<file path="config.mk">
export PLATFORM = ihp-sg13g2
export DESIGN_NAME = mux_nx1_reg
export DESIGN_NICKNAME = d
export VERILOG_FILES = /design/src/rtl/mux_nx1_reg.sv
export SDC_FILE = /design/constraint.sdc
export NUM_CORES = 1
export LEC_CHECK = 0
export ABC_AREA = 1
export BUFFER_PORTS_ARGS = -buffer_cell sg13g2_buf_2
export CORE_AREA = 35 35 98 101
export CTS_BUF_LIST = sg13g2_buf_16
export CTS_CLUSTER_DIAMETER = 100
export CTS_CLUSTER_SIZE = 5
export DETAILED_ROUTE_END_ITERATION = 16
export DIE_AREA = 0 0 133 136
export GPL_TIMING_DRIVEN = 0
export HOLD_SLACK_MARGIN = 0.06
export PLACE_DENSITY = 0.74
export SETUP_SLACK_MARGIN = 0.15
export SYNTH_ARGS = -nofsm -noshare
export SYNTH_HDL_FRONTEND = slang
export SYNTH_SLANG_ARGS = --single-unit
</file>
<file path="constraint.sdc">
create_clock -name clk -period 0.95 [get_ports clk]
set_clock_uncertainty 0.2 [all_clocks]
set_input_delay 0.095 -clock clk [delete_from_list [all_inputs] [get_ports clk]]
set_output_delay 0.095 -clock clk [all_outputs]
set_load 0.02 [all_outputs]
</file>
<file path="src/rtl/mux_nx1_reg.sv">
// mux_nx1_reg -- N-to-1 channel multiplexer with a one-word registered output.
//
// One input channel is granted per cycle. The granted channel sees in_ready
// whenever the output register can accept a word, i.e. when it is empty or
// being drained this same cycle. A transfer happens when the granted channel
// also has in_valid high; the word appears on y one edge later, tagged with
// its channel index on y_ch.
//
// Optional feature macro: MUX_RR_EN
//   defined   : mode = 1 selects round-robin arbitration starting at a
//               rotating pointer; mode = 0 uses sel.
//   undefined : mode is ignored, sel always picks the channel, no pointer.
//
// Ports
//   clk      in   rising-edge clock
//   rst_n    in   asynchronous active-low reset
//   in_data  in   CHANNELS*WIDTH, channel k at [k*WIDTH +: WIDTH]
//   in_valid in   CHANNELS, per-channel valid
//   in_ready out  CHANNELS, one-hot (granted channel) or zero
//   sel      in   SELW, channel index in fixed-select mode
//   mode     in   0 = fixed select, 1 = round-robin (MUX_RR_EN only)
//   y        out  WIDTH, registered selected data
//   y_valid  out  y holds an unconsumed word
//   y_ch     out  SELW, channel index that produced y
//   y_ready  in   downstream accept
module mux_nx1_reg #(
  parameter int WIDTH    = 8,
  parameter int CHANNELS = 4,
  parameter int SELW     = $clog2(CHANNELS)
) (
  input  logic                      clk,
  input  logic                      rst_n,
  input  logic [CHANNELS*WIDTH-1:0] in_data,
  input  logic [CHANNELS-1:0]       in_valid,
  output logic [CHANNELS-1:0]       in_ready,
  input  logic [SELW-1:0]           sel,
  input  logic                      mode,
  output logic [WIDTH-1:0]          y,
  output logic                      y_valid,
  output logic [SELW-1:0]           y_ch,
  input  logic                      y_ready
);

  logic             load_en;
  logic             fx_vld;
  logic             gnt_vld;
  logic [SELW-1:0]  gnt;
  logic [WIDTH-1:0] gnt_data;
  logic             xfer;

  logic [WIDTH-1:0] y_p0;
  logic [SELW-1:0]  y_ch_p0;
  logic             vld_p0;

  // The output register may take a new word when empty or drained this cycle.
  assign load_en = !vld_p0 || y_ready;

  // Out-of-range select indices grant nothing.
  assign fx_vld = ({1'b0, sel} < (SELW+1)'(CHANNELS));

`ifdef MUX_RR_EN
  logic [SELW-1:0]       ptr_p0;
  logic [2*CHANNELS-1:0] rr_rot;
  logic [SELW:0]         rr_sum;
  logic                  rr_vld;
  logic [SELW-1:0]       rr_gnt;

  // Rotate the valid vector so bit 0 is the pointer position; the lowest set
  // bit is then the first requester at or after the pointer. Scanning from
  // the top down lets the lowest offset overwrite any later one.
  always_comb begin
    rr_rot = {in_valid, in_valid} >> ptr_p0;
    rr_vld = 1'b0;
    rr_gnt = '0;
    rr_sum = '0;
    for (int i = CHANNELS - 1; i >= 0; i--) begin
      if (rr_rot[i]) begin
        rr_vld = 1'b1;
        rr_sum = {1'b0, ptr_p0} + (SELW+1)'(i);
        if (rr_sum >= (SELW+1)'(CHANNELS)) begin
          rr_sum = rr_sum - (SELW+1)'(CHANNELS);
        end
        rr_gnt = rr_sum[SELW-1:0];
      end
    end
  end

  always_comb begin
    if (mode) begin
      gnt_vld = rr_vld;
      gnt     = rr_gnt;
    end else begin
      gnt_vld = fx_vld;
      gnt     = sel;
    end
  end

  // Pointer advances past whichever channel just transferred.
  always_ff @(posedge clk or negedge rst_n) begin
    if (!rst_n) begin
      ptr_p0 <= '0;
    end else if (xfer) begin
      if ({1'b0, gnt} + 1'b1 >= (SELW+1)'(CHANNELS)) begin
        ptr_p0 <= '0;
      end else begin
        ptr_p0 <= gnt + 1'b1;
      end
    end
  end
`else
  logic unused_mode;
  assign unused_mode = mode;

  always_comb begin
    gnt_vld = fx_vld;
    gnt     = sel;
  end
`endif

  // Data path select; in_ready never looks at in_data.
  always_comb begin
    gnt_data = '0;
    for (int k = 0; k < CHANNELS; k++) begin
      if (gnt == SELW'(k)) begin
        gnt_data = in_data[k*WIDTH +: WIDTH];
      end
    end
  end

  // rst_n gates in_ready so nothing is offered while reset is held.
  always_comb begin
    in_ready = '0;
    for (int k = 0; k < CHANNELS; k++) begin
      if (rst_n && gnt_vld && load_en && (gnt == SELW'(k))) begin
        in_ready[k] = 1'b1;
      end
    end
  end

  assign xfer = |(in_ready & in_valid);

  // Stage p0: output word register
  always_ff @(posedge clk or negedge rst_n) begin
    if (!rst_n) begin
      y_p0    <= '0;
      y_ch_p0 <= '0;
      vld_p0  <= 1'b0;
    end else if (xfer) begin
      y_p0    <= gnt_data;
      y_ch_p0 <= gnt;
      vld_p0  <= 1'b1;
    end else if (y_ready) begin
      vld_p0  <= 1'b0;
    end
  end

  assign y       = y_p0;
  assign y_ch    = y_ch_p0;
  assign y_valid = vld_p0;

endmodule

</file>
* Word level (Yosys, flattened, before mapping)
Cells that the tools add are included.
** Word-level totals
- Flip-flop bits (word level) :: 11
- Bits of input ports :: 42
- Output and inout port bits :: 15
** Cells by class
- Equal/unequal tests :: 3
- Mux-type cells :: 10
- Bitwise operators :: 1
- Reduce and logical (&&, ||, !) cells :: 10
** Operator list (count)
- $mux 8 :: 4
- $mux 1 :: 6
- $logic_and 1x1->1 :: 5
- $and 4x4->4 :: 1
- $eq 2x2->1 const B :: 2
- $reduce_or 4->1 :: 1
- $eq 2x1->1 const B :: 1
- $logic_not 2->1 :: 1
- $reduce_bool 2->1 :: 1
- $logic_not 1->1 :: 1
- $logic_or 1x1->1 :: 1

* Logic depth before layout (Yosys ltp)
Gate-level depths: netlist (run 1).
- Word-level depth :: 8
- Depth in mapped cells :: 8

* Least setup slack after synthesis (run 1)
No wires, ideal clock.
- Kind :: register to register
- From :: register vld_p0, in the netlist y_valid
- To :: register y_p0[1], in the netlist y[1]
- Data arrival time :: 736 ps
- Path slack :: -104 ps
- Cell stages (with the launch flop) :: 8
- Period minus slack after synthesis :: 1054 ps
- Path through :: dfrbpq_1 > nand2_2 > nand2_2 > nor3_1 > nor2_2 > buf_4 > nand3_1 > nand2_1
** Between the ends
- Word-level cells in the longest chain between the ends :: 7
- Elaborated cells between the ends (all ways) :: 13
- Classes of those cells :: mux: 4; bitwise: 1; reduce/logical: 8
** RTL lines
- start: declaration :: line 53 : logic vld_p0;
- start signal: assignment :: line 147 : vld_p0 <= 1'b0;
- start signal: assignment :: line 151 : vld_p0 <= 1'b1;
- start signal: assignment :: line 153 : vld_p0 <= 1'b0;
- $logic_not 1->1 (*) :: line 56 : assign load_en = !vld_p0 || y_ready;
- $logic_or 1x1->1 (*) :: line 56
- $logic_and 1x1->1 (*) :: line 134 : if (rst_n && gnt_vld && load_en && (gnt == SELW'(k))) begin
- $logic_and 1x1->1 :: line 134
- $mux 1 :: line 134
- $and 4x4->4 (*) :: line 140 : assign xfer = |(in_ready & in_valid);
- $reduce_or 4->1 (*) :: line 140
- end signal: assignment :: line 149 : y_p0 <= gnt_data;
- end: declaration :: line 51 : logic [WIDTH-1:0] y_p0;
Every way passes the cells marked *; elsewhere a longest branch is shown, timed or not.
A chain may end at the register's enable or synchronous reset.

* Worst setup path in the final report (run 1)
- From :: register vld_p0, in the netlist y_valid
- To :: register y_p0[2], in the netlist y[2]
Same word-level chain as after synthesis.

==> flow_metrics.py, run 1 <==
metrics = {
    "placement": {
        "dp_cells": 155,
        "port-buffer-count": 55,
        "gp_congestion": 0.582,
        "hpwl_um": 4510,
    },
    "grt": {
        "grt_antenna_before_repair": 0,
        "grt_use_total_pct": 3.70,
        "grt_use_metal2_pct": 9.15,
        "grt_pass1_vias": 926,
        "grt_max_degree": 9,
        "metal4_usage_pct": 0.177,
        "grt.busiest_layer": "Metal2",
        "use_metal3_pct": 5.88,
        "grt_pass1_wl_um": 7050,
        "grt_overflow": 0,
    },
    "sta": {
        "finalMaxSlewViolations": 0,
        "final.period_utilization_pct": 116,
        "finalCriticalPeriod_ns": 1.11,
        "hold_ws_ns": -0.0359,
        "setup_ws_ns": -0.156,
        "relSlewSlack_pct": 93.1,
        "setup_tns_ns": -1.67,
        "drv_fanout": 0,
        "fmax_ghz": 0.905,
        "tightest_slew_ns": 0.174,
        "hold_viol_final": 1,
        "setup_violations": 12,
        "rsz0062_at_grt": "true",
    },
    "logic_synthesis": {
        "ys_seq_area_share_pct": 42.3,
        "synth_top_area_share_pct": 42.3,
        "synth_cell_type_count": 14,
        "synth_simple_gate_area_share_pct": 37.0,
        "yosys.area.top_type": "dfrbpq_1",
        "muxShareOfSynthArea_pct": 0,
        "synth-compound-area-share_pct": 13.6,
        "syn_area_mm2": 0.00128,
        "avgSynthCellArea_um2": 13.7,
        "synth_xor_area_share_pct": 0,
        "synthTopCellsByArea": "dfrbpq_1, nand2_1, a22oi_1, nand3_1, nor2_2",
        "synth-seq-cells": 11,
        "synthCells": 93,
        "synth_comb_area_leader": "simple AND/OR/NAND/NOR gates",
        "synth_nets": 135,
        "ys_warn_count": 1,
    },
    "setup_path": {
        "cp.required_ns": 0.75,
        "slowest_delay_ns": 0.18,
        "path_buf_inv": 2,
        "arrival_ns": 0.91,
        "worstSetupStartpointType": "flop",
        "crit_family": "simple AND/OR/NAND/NOR gates",
        "cp_max_fo": 8,
        "crit_path_cell_trace": "nand2_2 > nand2_2 > nor3_2 > nor2_2 > buf_8 > buf_16 > nand3_1 > nand2_1",
        "path_class": "flop to flop",
        "end_kind": "flop",
        "path_common_cell": "nand2_2",
        "critPathSlowestCell": "dfrbpq_2",
    },
    "min_path": {
        "hold_class": "input port to flop",
    },
    "floorplanning": {
        "ios": 57,
        "core_area_mm2": 0.00380,
        "die-area_mm2": 0.0181,
        "die_h_um": 136,
        "start_util_pct": 33.5,
        "tap_cells": 0,
        "placementRows": 16,
        "die_w_um": 133,
    },
    "power": {
        "ir_worst_vdd_v": 0.00780,
        "power.leakage_nw": 119,
        "total_power_mw": 1.85,
        "power_density_mw_per_mm2": 823,
    },
    "detailed_routing": {
        "wl_per_cell_um": 30.5,
        "avgViaCountPerCell": 5.27,
        "num_vias": 886,
        "drtIter0Drc": 41,
        "drt_first_pass_iters": 4,
        "ant_nets": 0,
        "drt_wl_total_um": 5120,
        "drc": 0,
    },
    "final_layout": {
        "diodes": 0,
        "mostFrequentLayoutCell": "buf_2",
        "syn_to_final_growth_pct": 76.7,
        "instances_no_fill": 168,
        "fin_nets": 211,
        "regArea_um2": 541,
        "multi_input_area_um2": 675,
        "fillers": 206,
        "final_cell_mix": "buf_2, nand2_1, a22oi_1",
        "drive_gt1_share_pct": 52.4,
    },
    "clock_network": {
        "numCtsBuffers": 3,
        "clock_latency_ns": 0.12,
        "clock_path_buffers": 2,
        "clkTransAtPathRegs_ns": 0.02,
        "htreeDepth": 1,
        "cts_root_buf": "buf_16",
        "cts_tree": "built",
        "cts.sinks": 11,
    },
    "status": {
        "violations": "hold timing, setup timing",
        "outcome": "complete, but fails checks",
    },
    "run": {
        "drv_cap": 0,
    },
}
cell type report:
| cell class | instances | area share, % |
|---|---|---|
| clock inverters | 1 | 0.242 |
| repair buffers | 71 | 35.3 |
| inverters | 9 | 2.33 |
| plain buffers | 2 | 2.09 |
| clock buffers | 3 | 6.04 |
| multi-input cells | 71 | 30.0 |
| flip-flops and latches | 11 | 24.0 |
report_power, final:
| group | switching (mW) | internal (mW) |
|---|---|---|
| Clock | 0.131 | 0.462 |
| Combinational | 0.230 | 0.219 |
| Sequential | 0.0386 | 0.774 |
| Total | 0.399 | 1.45 |
final timing paths:
check	startpoint	to	slack (ns)	depth (start not counted)
worst min register to register	y[0]	y[0]	0.10	2
worst max-delay path	y_valid	y[2]	-0.16	8
max in group asynchronous	rst_n	y[4]	0.41	2
min in group asynchronous	rst_n	y_valid	0.11	2
worst max register to register	y_valid	y[2]	-0.16	8
worst min-delay path	sel[0]	y_ch[0]	-0.04	3
stage by stage:
stage,setup WS [ns],cell area [um2],utilization (%)
after floorplan,-0.0553,1290,-
after global placement,-0.223,1790,47.1
after detailed placement,-0.462,1840,48.5
after CTS,-0.182,2210,58.2
after global routing,-0.241,2250,59.3
final,-0.156,2250,59.3
cells by family after synthesis:
family                 count (synthesis)
AO/OA/AOI/OAI                         16
AND/OR/NAND/NOR                       55
buffers and inverters                 11
flip-flops                            11
tightest hold or removal path: stages:
cell and delay [ns]:
buf_16 0.06, nand2_1 0.04, nand2_1 0.05
sequential cells by signal, indices dropped and copies added (netlist names):
register  count
y_ch          2
y             8
y_valid       1
cell usage after synthesis:
master    number
dfrbpq_1      11
nor3_1         1
nor3_2         2
nand3_1       12
inv_2          2
nor2b_2        1
nor2_1         3
nor2_2         4
nand2_2        3
nand2_1       29
a22oi_1       16
inv_1          7
buf_8          1
buf_4          1
per-layer routing:
| layer | routed length [um] | vias to the layer above |
|---|---|---|
| Metal1 | - | 482 |
| Metal2 | 2730 | 384 |
| Metal3 | 2230 | 20 |
| Metal4 | 159 | 0 |
| Metal5 | 0 | - |
timing repair:
action / 4_1_cts / 5_1_grt
pin swaps: 12 / 12
setup buffers: 5 / 4
resized for setup: 24 / 4
setup endpoints to repair: 15 / 15
endpoints found under the hold margin: 3 / 1
(Power assumes the default switching activity.)
==> inputs of run 2 (changes only) <==
--- a/config.mk
+++ b/config.mk
@@ -15,7 +15,7 @@
 export DIE_AREA = 0 0 133 136
 export GPL_TIMING_DRIVEN = 0
 export HOLD_SLACK_MARGIN = 0.06
-export PLACE_DENSITY = 0.74
+export PLACE_DENSITY = 0.71
 export SETUP_SLACK_MARGIN = 0.15
 export SYNTH_ARGS = -nofsm -noshare
 export SYNTH_HDL_FRONTEND = slang
==> constraint.sdc (replaced) <==
create_clock -name clk -period 1.1 [get_ports clk]
set_clock_uncertainty 0.2 [all_clocks]
set_input_delay 0.11 -clock clk [delete_from_list [all_inputs] [get_ports clk]]
set_output_delay 0.11 -clock clk [all_outputs]
set_load 0.02 [all_outputs]
==> run 2 against run 1 <==
Compared with the run above: the flow finishes with violations (setup timing); cell count grew 7.1%; via count grew 6.1%; worst hold slack better by 0.11 ns; critical path depth increased by 1; worst setup slack improved by 0.087 ns; first-iteration DRC count is 110% higher; largest power group unchanged; die area unchanged; flip-flop and latch count unchanged; sequential share of layout area fell by 0.55 points; power down 13%; wire length increased by 3.8%; global-route usage rose by 0.22 points.
==> flow_metrics.py, run 2 (synthesis gave the netlist of run 1 again) <==
metrics = {
    "status": {
        "outcome": "complete, but fails checks",
        "violations": "setup timing",
    },
    "placement": {
        "pre_cts_ws_ns": -0.317,
        "port-buffer-count": 55,
        "postPlaceCellArea_mm2": 0.00184,
        "gp_congestion": 0.579,
        "hpwl_um": 4370,
        "dp_cells": 155,
    },
    "min_path": {
        "hold_class": "input port to flop",
        "hold_depth": 5,
    },
    "detailed_routing": {
        "drc": 0,
        "wl_metal4_um": 49,
        "wl_per_cell_um": 29.5,
        "wl_metal3_um": 2770,
        "drtIter0Drc": 85,
        "avgViaCountPerCell": 5.22,
        "drt_wl_total_um": 5320,
        "ant_nets": 0,
        "num_vias": 940,
        "drt_first_pass_iters": 4,
        "wl_metal2_um": 2490,
    },
    "run": {
        "drv_cap": 0,
    },
    "final_layout": {
        "largest_register_ffs": 8,
        "regArea_um2": 541,
        "instances_no_fill": 180,
        "fin_nets": 223,
        "fin_area_mm2": 0.00231,
        "final_cell_mix": "buf_2, nand2_1, buf_1",
        "mostFrequentLayoutCell": "buf_2",
        "multi_input_area_um2": 664,
        "syn_to_final_growth_pct": 80.8,
        "diodes": 0,
        "fillers": 217,
        "drive_gt1_share_pct": 47.8,
    },
    "floorplanning": {
        "die_w_um": 133,
        "ios": 57,
        "start_util_pct": 33.5,
        "core_area_mm2": 0.00380,
        "die-area_mm2": 0.0181,
        "placementRows": 16,
        "tap_cells": 0,
        "die_h_um": 136,
    },
    "sta": {
        "tightest_slew_ns": 0.182,
        "hold_viol_final": 0,
        "setup_violations": 13,
        "finalCriticalPeriod_ns": 1.17,
        "rsz0062_at_grt": "true",
        "setup_tns_ns": -0.768,
        "setup_ws_ns": -0.0685,
        "relSlewSlack_pct": 92.8,
        "finalMaxSlewViolations": 0,
        "final.period_utilization_pct": 106,
        "drv_fanout": 0,
        "fmax_ghz": 0.856,
    },
    "power": {
        "comb_power_share_pct": 24.5,
        "pwr-share-clk_pct": 32.2,
        "power_frac_seq_pct": 43.3,
        "switchingPower_mw": 0.359,
        "intPower_mw": 1.26,
        "swShare_pct": 22.2,
        "power_density_mw_per_mm2": 703,
        "ir_worst_vdd_v": 0.00149,
        "power.leakage_nw": 113,
    },
    "grt": {
        "grt_max_degree": 9,
        "grt_antenna_before_repair": 0,
        "grt_pass1_wl_um": 7390,
        "grt_pass1_vias": 965,
        "grt_use_total_pct": 3.92,
        "grt_overflow": 0,
    },
    "setup_path": {
        "cp.required_ns": 0.90,
        "timing.rr.end": "y_ch[0]",
        "worstSetupStartpointType": "flop",
        "cp_max_fo": 8,
        "path_class": "flop to flop",
        "crit_end": "y_ch[0]",
        "end_kind": "flop",
        "arrival_ns": 0.97,
        "crit_path_start": "y_valid",
        "r2r_setup_slack_ns": -0.07,
        "rr_startpoint": "y_valid",
        "reg2reg_depth": 9,
    },
    "clock_network": {
        "cts_root_buf": "buf_16",
        "cts_tree": "built",
        "numCtsBuffers": 3,
        "clkTransAtPathRegs_ns": 0.02,
        "cts.sinks": 11,
        "clock_path_buffers": 2,
        "htreeDepth": 1,
        "clock_latency_ns": 0.12,
    },
}
-- run 2: final cells by class --
class,instances,area share [%]
flip-flops and latches,11,23.4
repair buffers,83,37.3
inverters,9,2.28
clock buffers,3,5.90
multi-input cells,71,28.8
plain buffers,2,2.05
clock inverters,1,0.236
-- run 2: worst min-delay path by stage --
stage | startpoint | to | slack [ns]
3_5_place_dp | y_ch[1] | y_ch[1] | 0.09
6_report | in_data[11] | y[3] | 0.08
2_1_floorplan | rst_n | y[0] | 0.007
4_1_cts | in_data[11] | y[3] | 0.07
3_3_place_gp | y_ch[1] | y_ch[1] | 0.08
5_1_grt | rst_n | y_valid | 0.09
-- run 2: per-layer routing --
| metal | global-route usage [%] | vias up | share of wire [%] |
|---|---|---|---|
| Metal1 | - | 503 | - |
| Metal2 | 8.65 | 417 | 47 |
| Metal3 | 7.17 | 20 | 52 |
| Metal4 | 0 | 0 | 0.92 |
| Metal5 | 0 | - | 0 |
-- run 2: power groups by stage --
| stage | logic [mW] | clock network [mW] | registers (mW) |
|---|---|---|---|
| after global placement | 0.333 | 0 | 0.698 |
| final | 0.397 | 0.522 | 0.701 |
| after floorplan | 0.115 | 0 | 0.753 |
| after global routing | 0.433 | 0.542 | 0.709 |
| after detailed placement | 0.345 | 0 | 0.704 |
| after CTS | 0.381 | 0.531 | 0.702 |
-- run 2: repair_timing --
action,in CTS,in global routing
endpoints found under the hold margin,1,0
pin swaps,15,10
setup endpoints to repair,15,15
setup buffers,17,3
resized for setup,13,9
hold buffers,1,0
-- run 2: critical path, cell delays in order, from the launching register on --
cell and delay [ns]:
dfrbpq_2 0.18, nand2_2 0.03, buf_4 0.09, nand2_2 0.09
nor3_2 0.13, nor2_2 0.08, buf_8 0.09, buf_16 0.07
nand3_1 0.04, nand2_1 0.04
-- run 2: through the flow --
step | hold WS, ns | utilization [%] | power, mW
3_3_place_gp | 0.0801 | 47.1 | 1.03
3_5_place_dp | 0.0888 | 48.5 | 1.05
5_1_grt | 0.0917 | 60.6 | 1.68
4_1_cts | 0.0702 | 58.0 | 1.61
2_1_floorplan | 0.00701 | - | 0.868
6_report | 0.0787 | 60.6 | 1.62
==> inputs of run 3 (changes only) <==
--- a/config.mk
+++ b/config.mk
@@ -6,16 +6,18 @@
 export NUM_CORES = 1
 export LEC_CHECK = 0
 export ABC_AREA = 1
-export BUFFER_PORTS_ARGS = -buffer_cell sg13g2_buf_2
-export CORE_AREA = 35 35 98 101
+export CELL_PAD_IN_SITES_DETAIL_PLACEMENT = 1
+export CELL_PAD_IN_SITES_GLOBAL_PLACEMENT = 2
+export CORE_AREA = 35 35 100 103
 export CTS_BUF_LIST = sg13g2_buf_16
 export CTS_CLUSTER_DIAMETER = 100
 export CTS_CLUSTER_SIZE = 5
 export DETAILED_ROUTE_END_ITERATION = 16
-export DIE_AREA = 0 0 133 136
+export DIE_AREA = 0 0 135 138
+export DONT_BUFFER_PORTS = 1
 export GPL_TIMING_DRIVEN = 0
 export HOLD_SLACK_MARGIN = 0.06
-export PLACE_DENSITY = 0.71
+export PLACE_DENSITY = 0.81
 export SETUP_SLACK_MARGIN = 0.15
 export SYNTH_ARGS = -nofsm -noshare
 export SYNTH_HDL_FRONTEND = slang
==> run 3 against run 2 <==
Compared with the run above: the flow still finishes with violations (setup timing); wire length up 13%; worst setup slack got worse by 0.059 ns; cell count decreased by 14%; clock power is 1% lower; non-clock buffer count down 25; die area rose by 3.0%; core utilization fell by 4.0 points; via count shrank 4.9%; first-iteration DRC count down 29%; sequential share of layout area fell by 0.52 points; critical path type unchanged; critical endpoint is now y_valid.
==> flow_metrics.py, run 3 (synthesis gave the netlist of run 1 again) <==
metrics = {
    "setup_path": {
        "reg2reg_depth": 11,
        "path_class": "flop to flop",
        "r2r_setup_slack_ns": -0.13,
        "cp.required_ns": 0.90,
        "slowest_delay_ns": 0.22,
        "crit_cells": 11,
        "worstSetupStartpointType": "flop",
        "path_common_cell": "buf_1",
        "critPathSlowestCell": "dfrbpq_2",
        "arrival_ns": 1.03,
        "cp_max_fo": 3,
        "crit_path_cell_trace": "nand2_2 > buf_1 > buf_1 > buf_1 > buf_1 > buf_2 > buf_1 > buf_1 > buf_1 > buf_1 > nand3_1",
        "path_buf_inv": 9,
        "timing.rr.end": "y_valid",
        "end_kind": "flop",
        "crit_family": "buffers and inverters",
        "rr_startpoint": "y_valid",
    },
    "min_path": {
        "hold_class": "input port to flop",
        "min_to": "y[1]",
        "min-delay-start": "sel[0]",
        "hold_depth": 5,
    },
    "sta": {
        "tightest_slew_ns": 0.177,
        "finalCriticalPeriod_ns": 1.23,
        "fmax_ghz": 0.815,
        "finalMaxSlewViolations": 0,
        "setup_tns_ns": -0.801,
        "drv_fanout": 0,
        "relSlewSlack_pct": 92.9,
        "rsz0062_at_grt": "true",
        "setup_violations": 14,
        "final.period_utilization_pct": 112,
        "setup_ws_ns": -0.127,
        "hold_viol_final": 0,
    },
    "clock_network": {
        "htreeDepth": 1,
        "cts_root_buf": "buf_16",
        "clkTransAtPathRegs_ns": 0.02,
        "clock_path_buffers": 2,
        "clock_latency_ns": 0.12,
        "numCtsBuffers": 3,
        "cts_tree": "built",
        "cts.sinks": 11,
    },
    "floorplanning": {
        "placementRows": 17,
        "die_w_um": 135,
        "tap_cells": 0,
        "ios": 57,
        "die_h_um": 138,
        "start_util_pct": 30.6,
        "core_area_mm2": 0.00416,
        "die-area_mm2": 0.0186,
    },
    "final_layout": {
        "fillers": 261,
        "utilization_pct": 56.6,
        "fin_nets": 198,
        "mostFrequentLayoutCell": "dlygate4sd3_1",
        "syn_to_final_growth_pct": 84.9,
        "drive_gt1_share_pct": 23.9,
        "largest_register_ffs": 8,
        "instances_no_fill": 155,
        "final_cell_mix": "dlygate4sd3_1, nand2_1, a22oi_1",
        "diodes": 0,
    },
    "detailed_routing": {
        "num_vias": 894,
        "ant_nets": 0,
        "drc": 0,
        "avgViaCountPerCell": 5.77,
        "wl_per_cell_um": 38.7,
        "drt_wl_total_um": 6010,
        "drt_first_pass_iters": 4,
        "drtIter0Drc": 60,
    },
    "power": {
        "power_density_mw_per_mm2": 676,
        "ir_worst_vdd_v": 0.00186,
        "power.leakage_nw": 127,
    },
    "grt": {
        "grt_max_degree": 12,
        "grt_pass1_vias": 936,
        "grt_use_total_pct": 4.14,
        "grt_pass1_wl_um": 7990,
        "grt_antenna_before_repair": 0,
        "grt_overflow": 0,
    },
    "status": {
        "violations": "setup timing",
        "outcome": "complete, but fails checks",
    },
    "placement": {
        "port-buffer-count": 0,
        "dp_cells": 98,
        "gp_congestion": 0.565,
        "hpwl_um": 4110,
    },
    "run": {
        "drv_cap": 0,
    },
}
-- run 3: cell count changes in the layout (fill, tap and decap cells not counted), sizes merged --
cell	change
buf	-58
dlygate4sd3	+33
-- run 3: power by group --
group	internal, mW	switching, mW
Sequential	0.670	0.106
Clock	0.399	0.115
Combinational	0.179	0.125
-- run 3: final cells by class --
class                      instances  area [um2]  share of cell area, %
buffer                             2        47.2                   2.00
clock buffer                       3         136                   5.77
clock inverter                     1        5.44                  0.231
inverter                           9        54.4                   2.31
multi-input combinational         71         675                   28.6
sequential                        11         541                   22.9
timing repair buffer              58         900                   38.2
-- run 3: worst max path at each step --
| stage | startpoint | end |
|---|---|---|
| after floorplan | y_valid | y[0] |
| after global placement | y_valid | y_ch[0] |
| after detailed placement | sel[0] | y[6] |
| after CTS | y_valid | y_valid |
| after global routing | y_valid | y_valid |
| final | y_valid | y_valid |
-- run 3: worst min-delay path, stage by stage --
cell and delay (ns):
nor2_2 0.03, a22oi_1 0.08, nand2_1 0.06, nand2_1 0.05, nand2_1 0.04
-- run 3: through the flow --
step,setup slack (ns),total power [mW],cell area [um2],hold WS (ns)
after floorplan,0.0947,0.868,1290,0.00701
after global placement,-0.0235,0.919,1290,0.0183
after detailed placement,-0.261,0.933,1330,0.0169
after CTS,-0.0738,1.57,2250,0.0770
after global routing,-0.224,1.65,2360,0.105
final,-0.127,1.59,2360,0.0792
-- run 3: timing repair --
| action | in CTS | in global routing |
|---|---|---|
| cloned | 0 | 0 |
| setup buffers | 17 | 1 |
| pin swaps | 21 | 10 |
| hold endpoints to repair | 20 | 0 |
| gates resized for setup | 20 | 11 |
| hold buffers | 34 | 0 |
| endpoints found under the setup margin | 15 | 23 |
-- run 3: layer usage --
layer / global-route usage, % / routed length [um] / up-vias / share of wire [%]
Metal1: - / - / 451 / -
Metal2: 11.1 / 3420 / 411 / 57
Metal3: 5.40 / 2230 / 32 / 37
Metal4: 0.636 / 352 / 0 / 5.9
Metal5: 0 / 0 / - / 0
